$ cat src/rtl/shift_cmp_pkg.sv
// Shared definitions for the shift/compare execution unit.
package shift_cmp_pkg;

  // Operation encodings on in_op; 3'b101..3'b111 are unsupported.
  localparam logic [2:0] OP_SLL  = 3'b000;
  localparam logic [2:0] OP_SRL  = 3'b001;
  localparam logic [2:0] OP_SRA  = 3'b010;
  localparam logic [2:0] OP_SLT  = 3'b011;
  localparam logic [2:0] OP_SLTU = 3'b100;

  typedef enum logic [1:0] {
    StIdle  = 2'd0,
    StShift = 2'd1,
    StDone  = 2'd2
  } state_e;

  // Width of the shift amount field for a given datapath width.
  function automatic int unsigned shamt_width(input int unsigned xlen);
    return $clog2(xlen);
  endfunction

endpackage

$ cat src/rtl/shift_cmp_stage.sv
// Combinational single-step shifter: moves i_value by up to STEP bits.
module shift_cmp_stage #(
  parameter int unsigned XLEN = 32,
  parameter int unsigned AW   = 4
) (
  input  logic [XLEN-1:0] i_value,
  input  logic [AW-1:0]   i_amount,
  input  logic            i_left,
  input  logic            i_fill,
  output logic [XLEN-1:0] o_value
);

  logic [2*XLEN-1:0] w_wide;

  // Right shifts pull fill bits in from a replicated upper half.
  assign w_wide = {{XLEN{i_fill}}, i_value} >> i_amount;

  // Select direction.
  always_comb begin
    o_value = i_left ? (i_value << i_amount) : w_wide[XLEN-1:0];
  end

endmodule

$ cat src/rtl/shift_cmp_unit.sv
// Iterative shift / set-less-than unit with valid/ready on both sides.
module shift_cmp_unit
  import shift_cmp_pkg::*;
#(
  parameter int unsigned XLEN = 32,
  parameter int unsigned STEP = 8
) (
  input  logic            clk,
  input  logic            rst,
  input  logic            flush,
  input  logic            in_valid,
  output logic            in_ready,
  input  logic [2:0]      in_op,
  input  logic            in_w,
  input  logic [XLEN-1:0] in_a,
  input  logic [XLEN-1:0] in_b,
  output logic            out_valid,
  input  logic            out_ready,
  output logic [XLEN-1:0] out_result,
  output logic            out_illegal
);

  localparam int unsigned SW = shamt_width(XLEN);
  localparam int unsigned AW = $clog2(STEP + 1);

  state_e          r_state;
  logic [XLEN-1:0] r_acc;
  logic [XLEN-1:0] r_result;
  logic [SW-1:0]   r_rem;
  logic            r_left;
  logic            r_fill;
  logic            r_wmode;
  logic            r_valid;
  logic            r_illegal;

  logic            w_wmode;
  logic            w_is_shift;
  logic            w_left;
  logic            w_fill;
  logic            w_lt;
  logic [XLEN-1:0] w_src;
  logic [SW-1:0]   w_shamt;
  logic            w_shifting;
  logic [XLEN-1:0] w_cur_val;
  logic [SW-1:0]   w_cur_rem;
  logic            w_cur_left;
  logic            w_cur_fill;
  logic            w_cur_wmode;
  logic [SW-1:0]   w_amt;
  logic [AW-1:0]   w_amt_stg;
  logic [SW-1:0]   w_rem_next;
  logic [XLEN-1:0] w_stg_out;
  logic [XLEN-1:0] w_final;
  logic            w_accept;

  // Decode the incoming op; W-mode operands are pre-extended so the
  // full-width shifter produces a correct low word.
  always_comb begin
    w_wmode    = (XLEN == 64) && in_w;
    w_is_shift = (in_op == OP_SLL) || (in_op == OP_SRL) || (in_op == OP_SRA);
    w_left     = (in_op == OP_SLL);
    w_src      = in_a;
    if (w_wmode) begin
      for (int i = 32; i < XLEN; i++) begin
        w_src[i] = (in_op == OP_SRA) ? in_a[31] : 1'b0;
      end
    end
    w_fill  = (in_op == OP_SRA) && w_src[XLEN-1];
    w_shamt = in_b[SW-1:0] & (w_wmode ? SW'(31) : {SW{1'b1}});
    w_lt    = (in_op == OP_SLT) ? ($signed(in_a) < $signed(in_b)) : (in_a < in_b);
  end

  // The first step is taken on the accept edge, later steps from the accumulator.
  always_comb begin
    w_shifting  = (r_state == StShift);
    w_cur_val   = w_shifting ? r_acc   : w_src;
    w_cur_rem   = w_shifting ? r_rem   : w_shamt;
    w_cur_left  = w_shifting ? r_left  : w_left;
    w_cur_fill  = w_shifting ? r_fill  : w_fill;
    w_cur_wmode = w_shifting ? r_wmode : w_wmode;
    if ({1'b0, w_cur_rem} >= (SW + 1)'(STEP)) begin
      w_amt = SW'(STEP);
    end else begin
      w_amt = w_cur_rem;
    end
    w_amt_stg  = AW'(w_amt);
    w_rem_next = w_cur_rem - w_amt;
  end

  shift_cmp_stage #(
    .XLEN (XLEN),
    .AW   (AW)
  ) u_stage (
    .i_value  (w_cur_val),
    .i_amount (w_amt_stg),
    .i_left   (w_cur_left),
    .i_fill   (w_cur_fill),
    .o_value  (w_stg_out)
  );

  // Word-mode results are sign-extended from bit 31.
  always_comb begin
    w_final = w_stg_out;
    if (w_cur_wmode) begin
      for (int i = 32; i < XLEN; i++) begin
        w_final[i] = w_stg_out[31];
      end
    end
  end

  assign in_ready    = !rst && ((r_state == StIdle) || ((r_state == StDone) && out_ready));
  assign w_accept    = in_valid && in_ready && !flush;
  assign out_valid   = r_valid;
  assign out_result  = r_result;
  assign out_illegal = r_illegal;

  // Control FSM and datapath registers; flush outranks everything but reset.
  always_ff @(posedge clk) begin
    if (rst) begin
      r_state   <= StIdle;
      r_valid   <= 1'b0;
      r_result  <= '0;
      r_illegal <= 1'b0;
      r_acc     <= '0;
      r_rem     <= '0;
      r_left    <= 1'b0;
      r_fill    <= 1'b0;
      r_wmode   <= 1'b0;
    end else if (flush) begin
      r_state <= StIdle;
      r_valid <= 1'b0;
    end else if (w_accept) begin
      r_wmode <= w_wmode;
      r_left  <= w_left;
      r_fill  <= w_fill;
      if (w_is_shift) begin
        r_illegal <= 1'b0;
        if (w_rem_next == '0) begin
          r_result <= w_final;
          r_valid  <= 1'b1;
          r_state  <= StDone;
        end else begin
          r_acc   <= w_stg_out;
          r_rem   <= w_rem_next;
          r_valid <= 1'b0;
          r_state <= StShift;
        end
      end else if ((in_op == OP_SLT) || (in_op == OP_SLTU)) begin
        r_result  <= XLEN'(w_lt);
        r_illegal <= 1'b0;
        r_valid   <= 1'b1;
        r_state   <= StDone;
      end else begin
        r_result  <= '0;
        r_illegal <= 1'b1;
        r_valid   <= 1'b1;
        r_state   <= StDone;
      end
    end else begin
      unique case (r_state)
        StShift: begin
          r_acc <= w_stg_out;
          r_rem <= w_rem_next;
          if (w_rem_next == '0) begin
            r_result  <= w_final;
            r_illegal <= 1'b0;
            r_valid   <= 1'b1;
            r_state   <= StDone;
          end
        end
        StDone: begin
          if (out_ready) begin
            r_valid <= 1'b0;
            r_state <= StIdle;
          end
        end
        default: ;
      endcase
    end
  end

endmodule

$ cat config.mk
export PLATFORM = asap7
export DESIGN_NAME = shift_cmp_unit
export DESIGN_NICKNAME = d
export VERILOG_FILES = /design/src/rtl/shift_cmp_pkg.sv /design/src/rtl/shift_cmp_stage.sv /design/src/rtl/shift_cmp_unit.sv
export SDC_FILE = /design/constraint.sdc
export NUM_CORES = 1
export LEC_CHECK = 0
export ABC_CLOCK_PERIOD_IN_PS = 838
export BUFFER_PORTS_ARGS = -buffer_cell BUFx4_ASAP7_75t_R
export CORE_MARGIN = 2
export CORE_UTILIZATION = 35
export CORNER = WC
export CTS_CLUSTER_DIAMETER = 25
export DETAILED_ROUTE_END_ITERATION = 10
export PLACE_DENSITY = 0.66
export SYNTH_ARGS = -nofsm -noshare
export SYNTH_HDL_FRONTEND = slang
export SYNTH_HIERARCHICAL = 1
export SYNTH_MINIMUM_KEEP_SIZE = 0
export SYNTH_SLANG_ARGS = --single-unit
$ cat constraint.sdc
# times in ps, capacitances in fF
create_clock -name clk -period 838 [get_ports clk]
set_clock_uncertainty 15 [all_clocks]
set_input_delay 167.6 -clock clk [delete_from_list [all_inputs] [get_ports clk]]
set_output_delay 167.6 -clock clk [all_outputs]
set_load 0.5 [all_outputs]
# Word-level counts from Yosys, hierarchy flattened
# Index checks and enable logic that the tools add are counted.
[classes]
n_eq_ne = 10
multipliers = 0
order_cmp = 3
mux = 37
n_div = 0
n_bitwise = 1
reduce_logical = 23
shifts = 2
add_sub_neg = 1
[op_table]
columns = ["cell", "count"]
rows = [
  ["$mux 32", 10],
  ["$lt 32x32->1", 2],
  ["$shr 64x4->32", 1],
  ["$shl 32x4->32", 1],
  ["$mux 5", 6],
  ["$mux 1", 14],
  ["$mux 2", 5],
  ["$eq 3x2->1 const B", 2],
  ["$reduce_and 3->1", 2],
  ["$ge 5x4->1 const B", 1],
  ["$logic_and 1x1->1", 5],
  ["$logic_not 5->1", 1],
  ["$sub 5x5->5", 1],
  ["$logic_or 1x1->1", 4],
  ["$ne 2x2->1 const B", 2],
  ["$pmux 2 s2", 1],
  ["$reduce_and 2->1", 2],
  ["$reduce_and 4->1", 1],
  ["$reduce_bool 2->1", 2],
  ["$eq 3x1->1 const B", 1],
  ["$eq 3x3->1 const B", 1],
  ["$logic_not 3->1", 1],
  ["$ne 3x1->1 const B", 1],
  ["$ne 3x3->1 const B", 1],
  ["other kinds (8)", 9],
]
[word_totals]
ff_bits = 75
mem_count = 0
ram_bits = 0
rom_bits = 0
elab_cells = 85
latchBits = 0

# Logic depth before layout (Yosys ltp)
[logic_depth]
ltp_word = 9
mapped_depth = 19

# By module
# The synthesis kept the hierarchy.
[modules_own_cells]
columns = ["module", "seq_area_each_um2", "area_each_um2", "cells_per_inst", "n_inst"]
rows = [
  ["shift_cmp_unit", 21.578, 70.917, 592, 1],
  ["shift_cmp_stage", 0.000, 51.059, 496, 1],
]

# Worst setup path after synthesis
# Ideal clock, no wire load.
[synth_path]
path_kind = "register -> register"
start = "register r_state[0]"
end = "register r_result[0], in the netlist out_result[0]"
n_path_buf = 4
stages_incl_launch_ff = 18
required_ps = 793.0
path_slack_ps = 64.2
setup_time_ps = 30.0
arrival_time_ps = 728.8
path_cell_list = "DFFHQNx1 > INVx2 > NAND2x1 > BUFx2 > BUFx2 > AO21x1 > AND2x2 > BUFx4f > BUFx2 > OA211x2 > AO21x1 > OAI21x1 > AO21x1 > OA21x2 > AND4x1 > AO211x2 > AOI22x1 > NAND2x1"
[synth_via]
elab_chain_cells = 9
word_cells_on_any_way = 25
[synth_rtl]
columns = ["item", "line_no", "rtl"]
rows = [
  ["start, declared", "shift_cmp_unit.sv:26", "state_e r_state;"],
  ["start signal, assigned", "shift_cmp_unit.sv:120", "r_state <= StIdle;"],
  ["start signal, assigned", "shift_cmp_unit.sv:130", "r_state <= StIdle;"],
  ["start signal, assigned", "shift_cmp_unit.sv:141", "r_state <= StDone;"],
  ["$eq 2x1->1 (*)", "shift_cmp_unit.sv:75", "w_shifting = (r_state == StShift);"],
  ["$mux 5 (*)", "shift_cmp_unit.sv:77", "w_cur_rem = w_shifting ? r_rem : w_shamt;"],
  ["$ge 5x4->1", "shift_cmp_unit.sv:81", "if ({1'b0, w_cur_rem} >= (SW + 1)'(STEP)) begin"],
  ["$mux 5 (*)", "shift_cmp_unit.sv:81", ""],
  ["named net w_amt[1]", "shift_cmp_unit.sv:49", "logic [SW-1:0] w_amt;"],
  ["$shr 64x4->32 / $shl 32x4->32 (equally long branches)", "shift_cmp_stage.sv:16, shift_cmp_stage.sv:20", ""],
  ["$mux 32 (*)", "shift_cmp_stage.sv:20", "o_value = i_left ? (i_value << i_amount) : w_wide[XLEN-1:0];"],
  ["named net w_final[0]", "shift_cmp_unit.sv:53", "logic [XLEN-1:0] w_final;"],
  ["$mux 32 (*)", "shift_cmp_unit.sv:138, shift_cmp_unit.sv:164", ""],
  ["$mux 32, on equally long branches", "shift_cmp_unit.sv:160, shift_cmp_unit.sv:136", ""],
  ["$mux 32 (*)", "shift_cmp_unit.sv:132", "end else if (w_accept) begin"],
  ["end signal, assigned", "shift_cmp_unit.sv:139", "r_result <= w_final;"],
  ["end signal, assigned", "shift_cmp_unit.sv:149", "r_result <= XLEN'(w_lt);"],
  ["end signal, assigned", "shift_cmp_unit.sv:165", "r_result <= w_final;"],
  ["end, declared", "shift_cmp_unit.sv:28", "logic [XLEN-1:0] r_result;"],
]
# The timed path passes the listed nets; every way through them passes the cells marked *. The select of a mux whose other input is x is not followed.
# A chain may end at the register's enable or synchronous reset.

# Worst setup path in the final report
[layout_path]
start = "register r_state[1]"
end = "register r_result[17], in the netlist out_result[17]"
# The elaborated chain is that of the path after synthesis.

==> summary.md <==
| Metric | Value |
|---|---|
| Initial DRC count | 305 |
| H-tree depth | 3 |
| Fmax | 1250 MHz |
| Top-area cell type share of the netlist area | 0.177 |
| Tcrit/Tclk final | 0.955 |
| Post-route ant nets | 0 |
| Worst skew pair latency | 100 ps |
| Status | finished clean |
| Critical path fanouts, max | 29 |
| Sequential cell area fraction in the yosys report | 0.177 |
| Clk slew on worst S/H paths | 45 ps |
| GRT Total Usage | 0.0790 |
| Flop and latch count out of synthesis | 74 |
| Vias per std cell | 8.26 |
| Psw | 94.4 µW |
| # diodes | 0 |
| CP arrival | 861 ps |
| CP Capture Type | flip-flop |
| Library cells used by synthesis | 45 |
| Global-route M3 utilization | 0.152 |
| Area after DPL | 128 µm² |
| Area growth syn-to-layout | 7.23% |
| Clock power share | 0.244 |
| Row count | 68 |
| Slew Limit Fails | 0 |
| R2R cell count | 11 |
| Core ar. | 341 µm² |
| Yosys warns | 33 |
| Startpoint Class | flip-flop |
| Initial core utilization | 0.358 |
| CTS Sinks | 74 |
| Part of the power in combinational logic | 0.422 |
| CTS tree | built |
| Hold Crit Class | reg -> reg |
| Post-cts resize count | 0 |
| Max cap viols | 0 |
| Power Density | 2020 nW/µm² |
| Sw frac | 0.357 |
| Crit path max-delay cell type | DFFHQNx1 |
| Setup bufs post-CTS | 0 |
| Clock Tree Root | BUFx4 |
| Post-layout min period | 800 ps |
| Syn nets | 1161 |
| Ports | 108 |
| Most Frequent Cell on Critical Path | NAND2x1 |
| Unrepaired setup endpoints after global routing | false |
| Clock buffer depth | 2 |
| Number of global-route vias before repair | 9127 |
| Fin Setup TNS | 0 ps |
| DR vias | 10.3k |
| CP peak stage delay | 141 ps |
| WP data required | 899 ps |
| M4 Track Usage GR | 0.0290 |
| Top cells by area, synth | DFFHQNx1, OA211x2, NAND2x1 |
| Sequential power share | 0.334 |
| Wire per inst | 2.73 µm |
| Mapped cell area | 122 µm² |
| Setup ws final | 37.7 ps |
| Setup violations, final | 0 |
| PortBufs | 106 |
| Total wire length | 3420 µm |
| Pin count of the biggest net entering global routing | 41 |
| Hold buffer count at cts | 0 |
| Final hold violations | 0 |
| Maximum VDD drop | 0.871 mV |
| Vert. Die Dim | 22.7 µm |
| Die ar. | 514 µm² |
| Die Width | 22.7 µm |
| DP Worst Slack | 49.3 ps |
| Design Area, Final | 131 µm² |
| WHS | 80.3 ps |
| GR Util M2 | 0.183 |
| Crit path cell chain | NAND2x1 -> NOR2x1 -> AO21x1 -> AND2x2 -> BUFx2 -> NAND2x1 -> OAI22x1 -> AO221x1 -> AO22x1 -> AOI221x1 -> OA211x2 |
| Share of layout cells above drive strength 1 | 0.397 |
| Hold Path Stages | 2 |
| Net count reported at finish | 1185 |
| Worst-Margin Slew | 198 ps |
| Total grt overflow | 0 |
| Critical path class | reg -> reg |
| Cells after Synth | 1088 |
| First drt pass iteration count | 4 |
| Synthesized area per cell | 0.112 µm² |
| Int Power | 168 µW |
| GRT Max-Usage Layer | M2 |
| Global-route wire length before repair | 5140 µm |
| CTS Buf Count | 9 |
| DRC viols | 0 |
| Slew headroom | 0.382 |
| Yosys top cell by area | DFFHQNx1 |
| Leakage | 1.64 µW |
| Placer congestion estimate | 0.631 |
| Detailed placement HPWL | 2740 µm |
flip-flops by register name, indices dropped and copies added (netlist names):
name and count:
out_result 32, r_acc 32, r_rem 5, r_state 2
out_illegal 1, r_fill 1, r_left 1
critical path: cells and delay by family (launching register included):
| kind | cells | cell delay, ps |
|---|---|---|
| AOI/OAI and AO/OA | 6 | 259 |
| DFF | 1 | 141 |
| and+or+nand+nor | 4 | 250 |
| buffers and inverters | 1 | 100 |
final cells by class:
type / count / area (µm²)
Multi-Input combinational cell: 769 / 83.0
Sequential cell: 74 / 21.6
Tap cell: 136 / 3.97
Clock buffer: 11 / 1.47
Inverter: 104 / 4.69
Fill cell: 1745 / 210
Clock inverter: 5 / 0.919
Timing Repair Buffer: 154 / 15.1
layout by cell type, fill, tap and decap left out, types with 30 or more instances in the layout:
cell,count
NAND2x1,115
BUFx4,115
INVx1,100
OA211x2,99
AO21x1,96
DFFHQNx1,74
NOR2x1,71
OA21x2,56
AND2x2,48
AO22x1,43
BUFx2,30
cells in the mapped netlist (all sizes together):
cell type,instances
OR2,24
OA21,56
OA22,2
OA211,99
XNOR2,18
AOI22,16
AND2,49
OR5,1
AO22,43
BUF,141
OR4,7
AOI21,26
OR3,25
OA33,1
AO211,2
XOR2,1
AOI221,10
DFFHQN,74
NOR2,71
OAI22,7
MAJ,2
AO21,96
AND5,4
AO32,15
OA222,2
AND3,8
NOR3,2
NAND2,116
AO221,27
AO222,6
AOI211,1
INV,104
AO31,5
OAI21,16
AND4,6
NAND3,5
final timing paths:
path	endpoint	startpoint	slack, ps
setup / recovery	out_result[17]	r_state[1]	38
hold reg to reg	r_fill	r_fill	80
setup reg to reg	out_result[17]	r_state[1]	38
hold / removal	r_fill	r_fill	80
cell families (layout without fill, tap and decap cells):
group,Yosys count,after routing,synth area share
AO/OA/AOI/OAI,430,430,0.418
AND/OR/NAND/NOR,318,318,0.236
buffers and inverters,245,274,0.142
flip-flops,74,74,0.177
XOR/XNOR,19,19,0.0250
adder cells (fa/ha/maj),2,2,0.00215
per-stage QoR:
| stage | cells | utilization | total power, µW |
|---|---|---|---|
| after detailed placement | 1237 | 0.376 | 202 |
| after floorplan | 1088 | - | 181 |
| final | 1253 | 0.384 | 264 |
| after global placement | 1237 | 0.376 | 201 |
| after CTS | 1253 | 0.384 | 264 |
| after global routing | 1253 | 0.384 | 272 |
layer usage:
metal / wire length [µm] / vias to the layer above / share of wire
M5: 103 / 2 / 0.030
M1: - / 3889 / -
M3: 1600 / 789 / 0.47
M4: 430 / 91 / 0.13
M7: 0 / - / 0
M6: 0 / 0 / 0
M2: 1280 / 5573 / 0.38
power by group through the flow:
stage	Clock, µW	Sequential (µW)	Combinational [µW]
global route	68.2	88.3	116
floorplan	0	91.3	89.6
finish	64.4	88.2	112
global placement	0	91.8	110
CTS	65.6	88.2	110
detailed placement	0	91.7	110
Note: power is estimated with default switching activity, not from simulation.
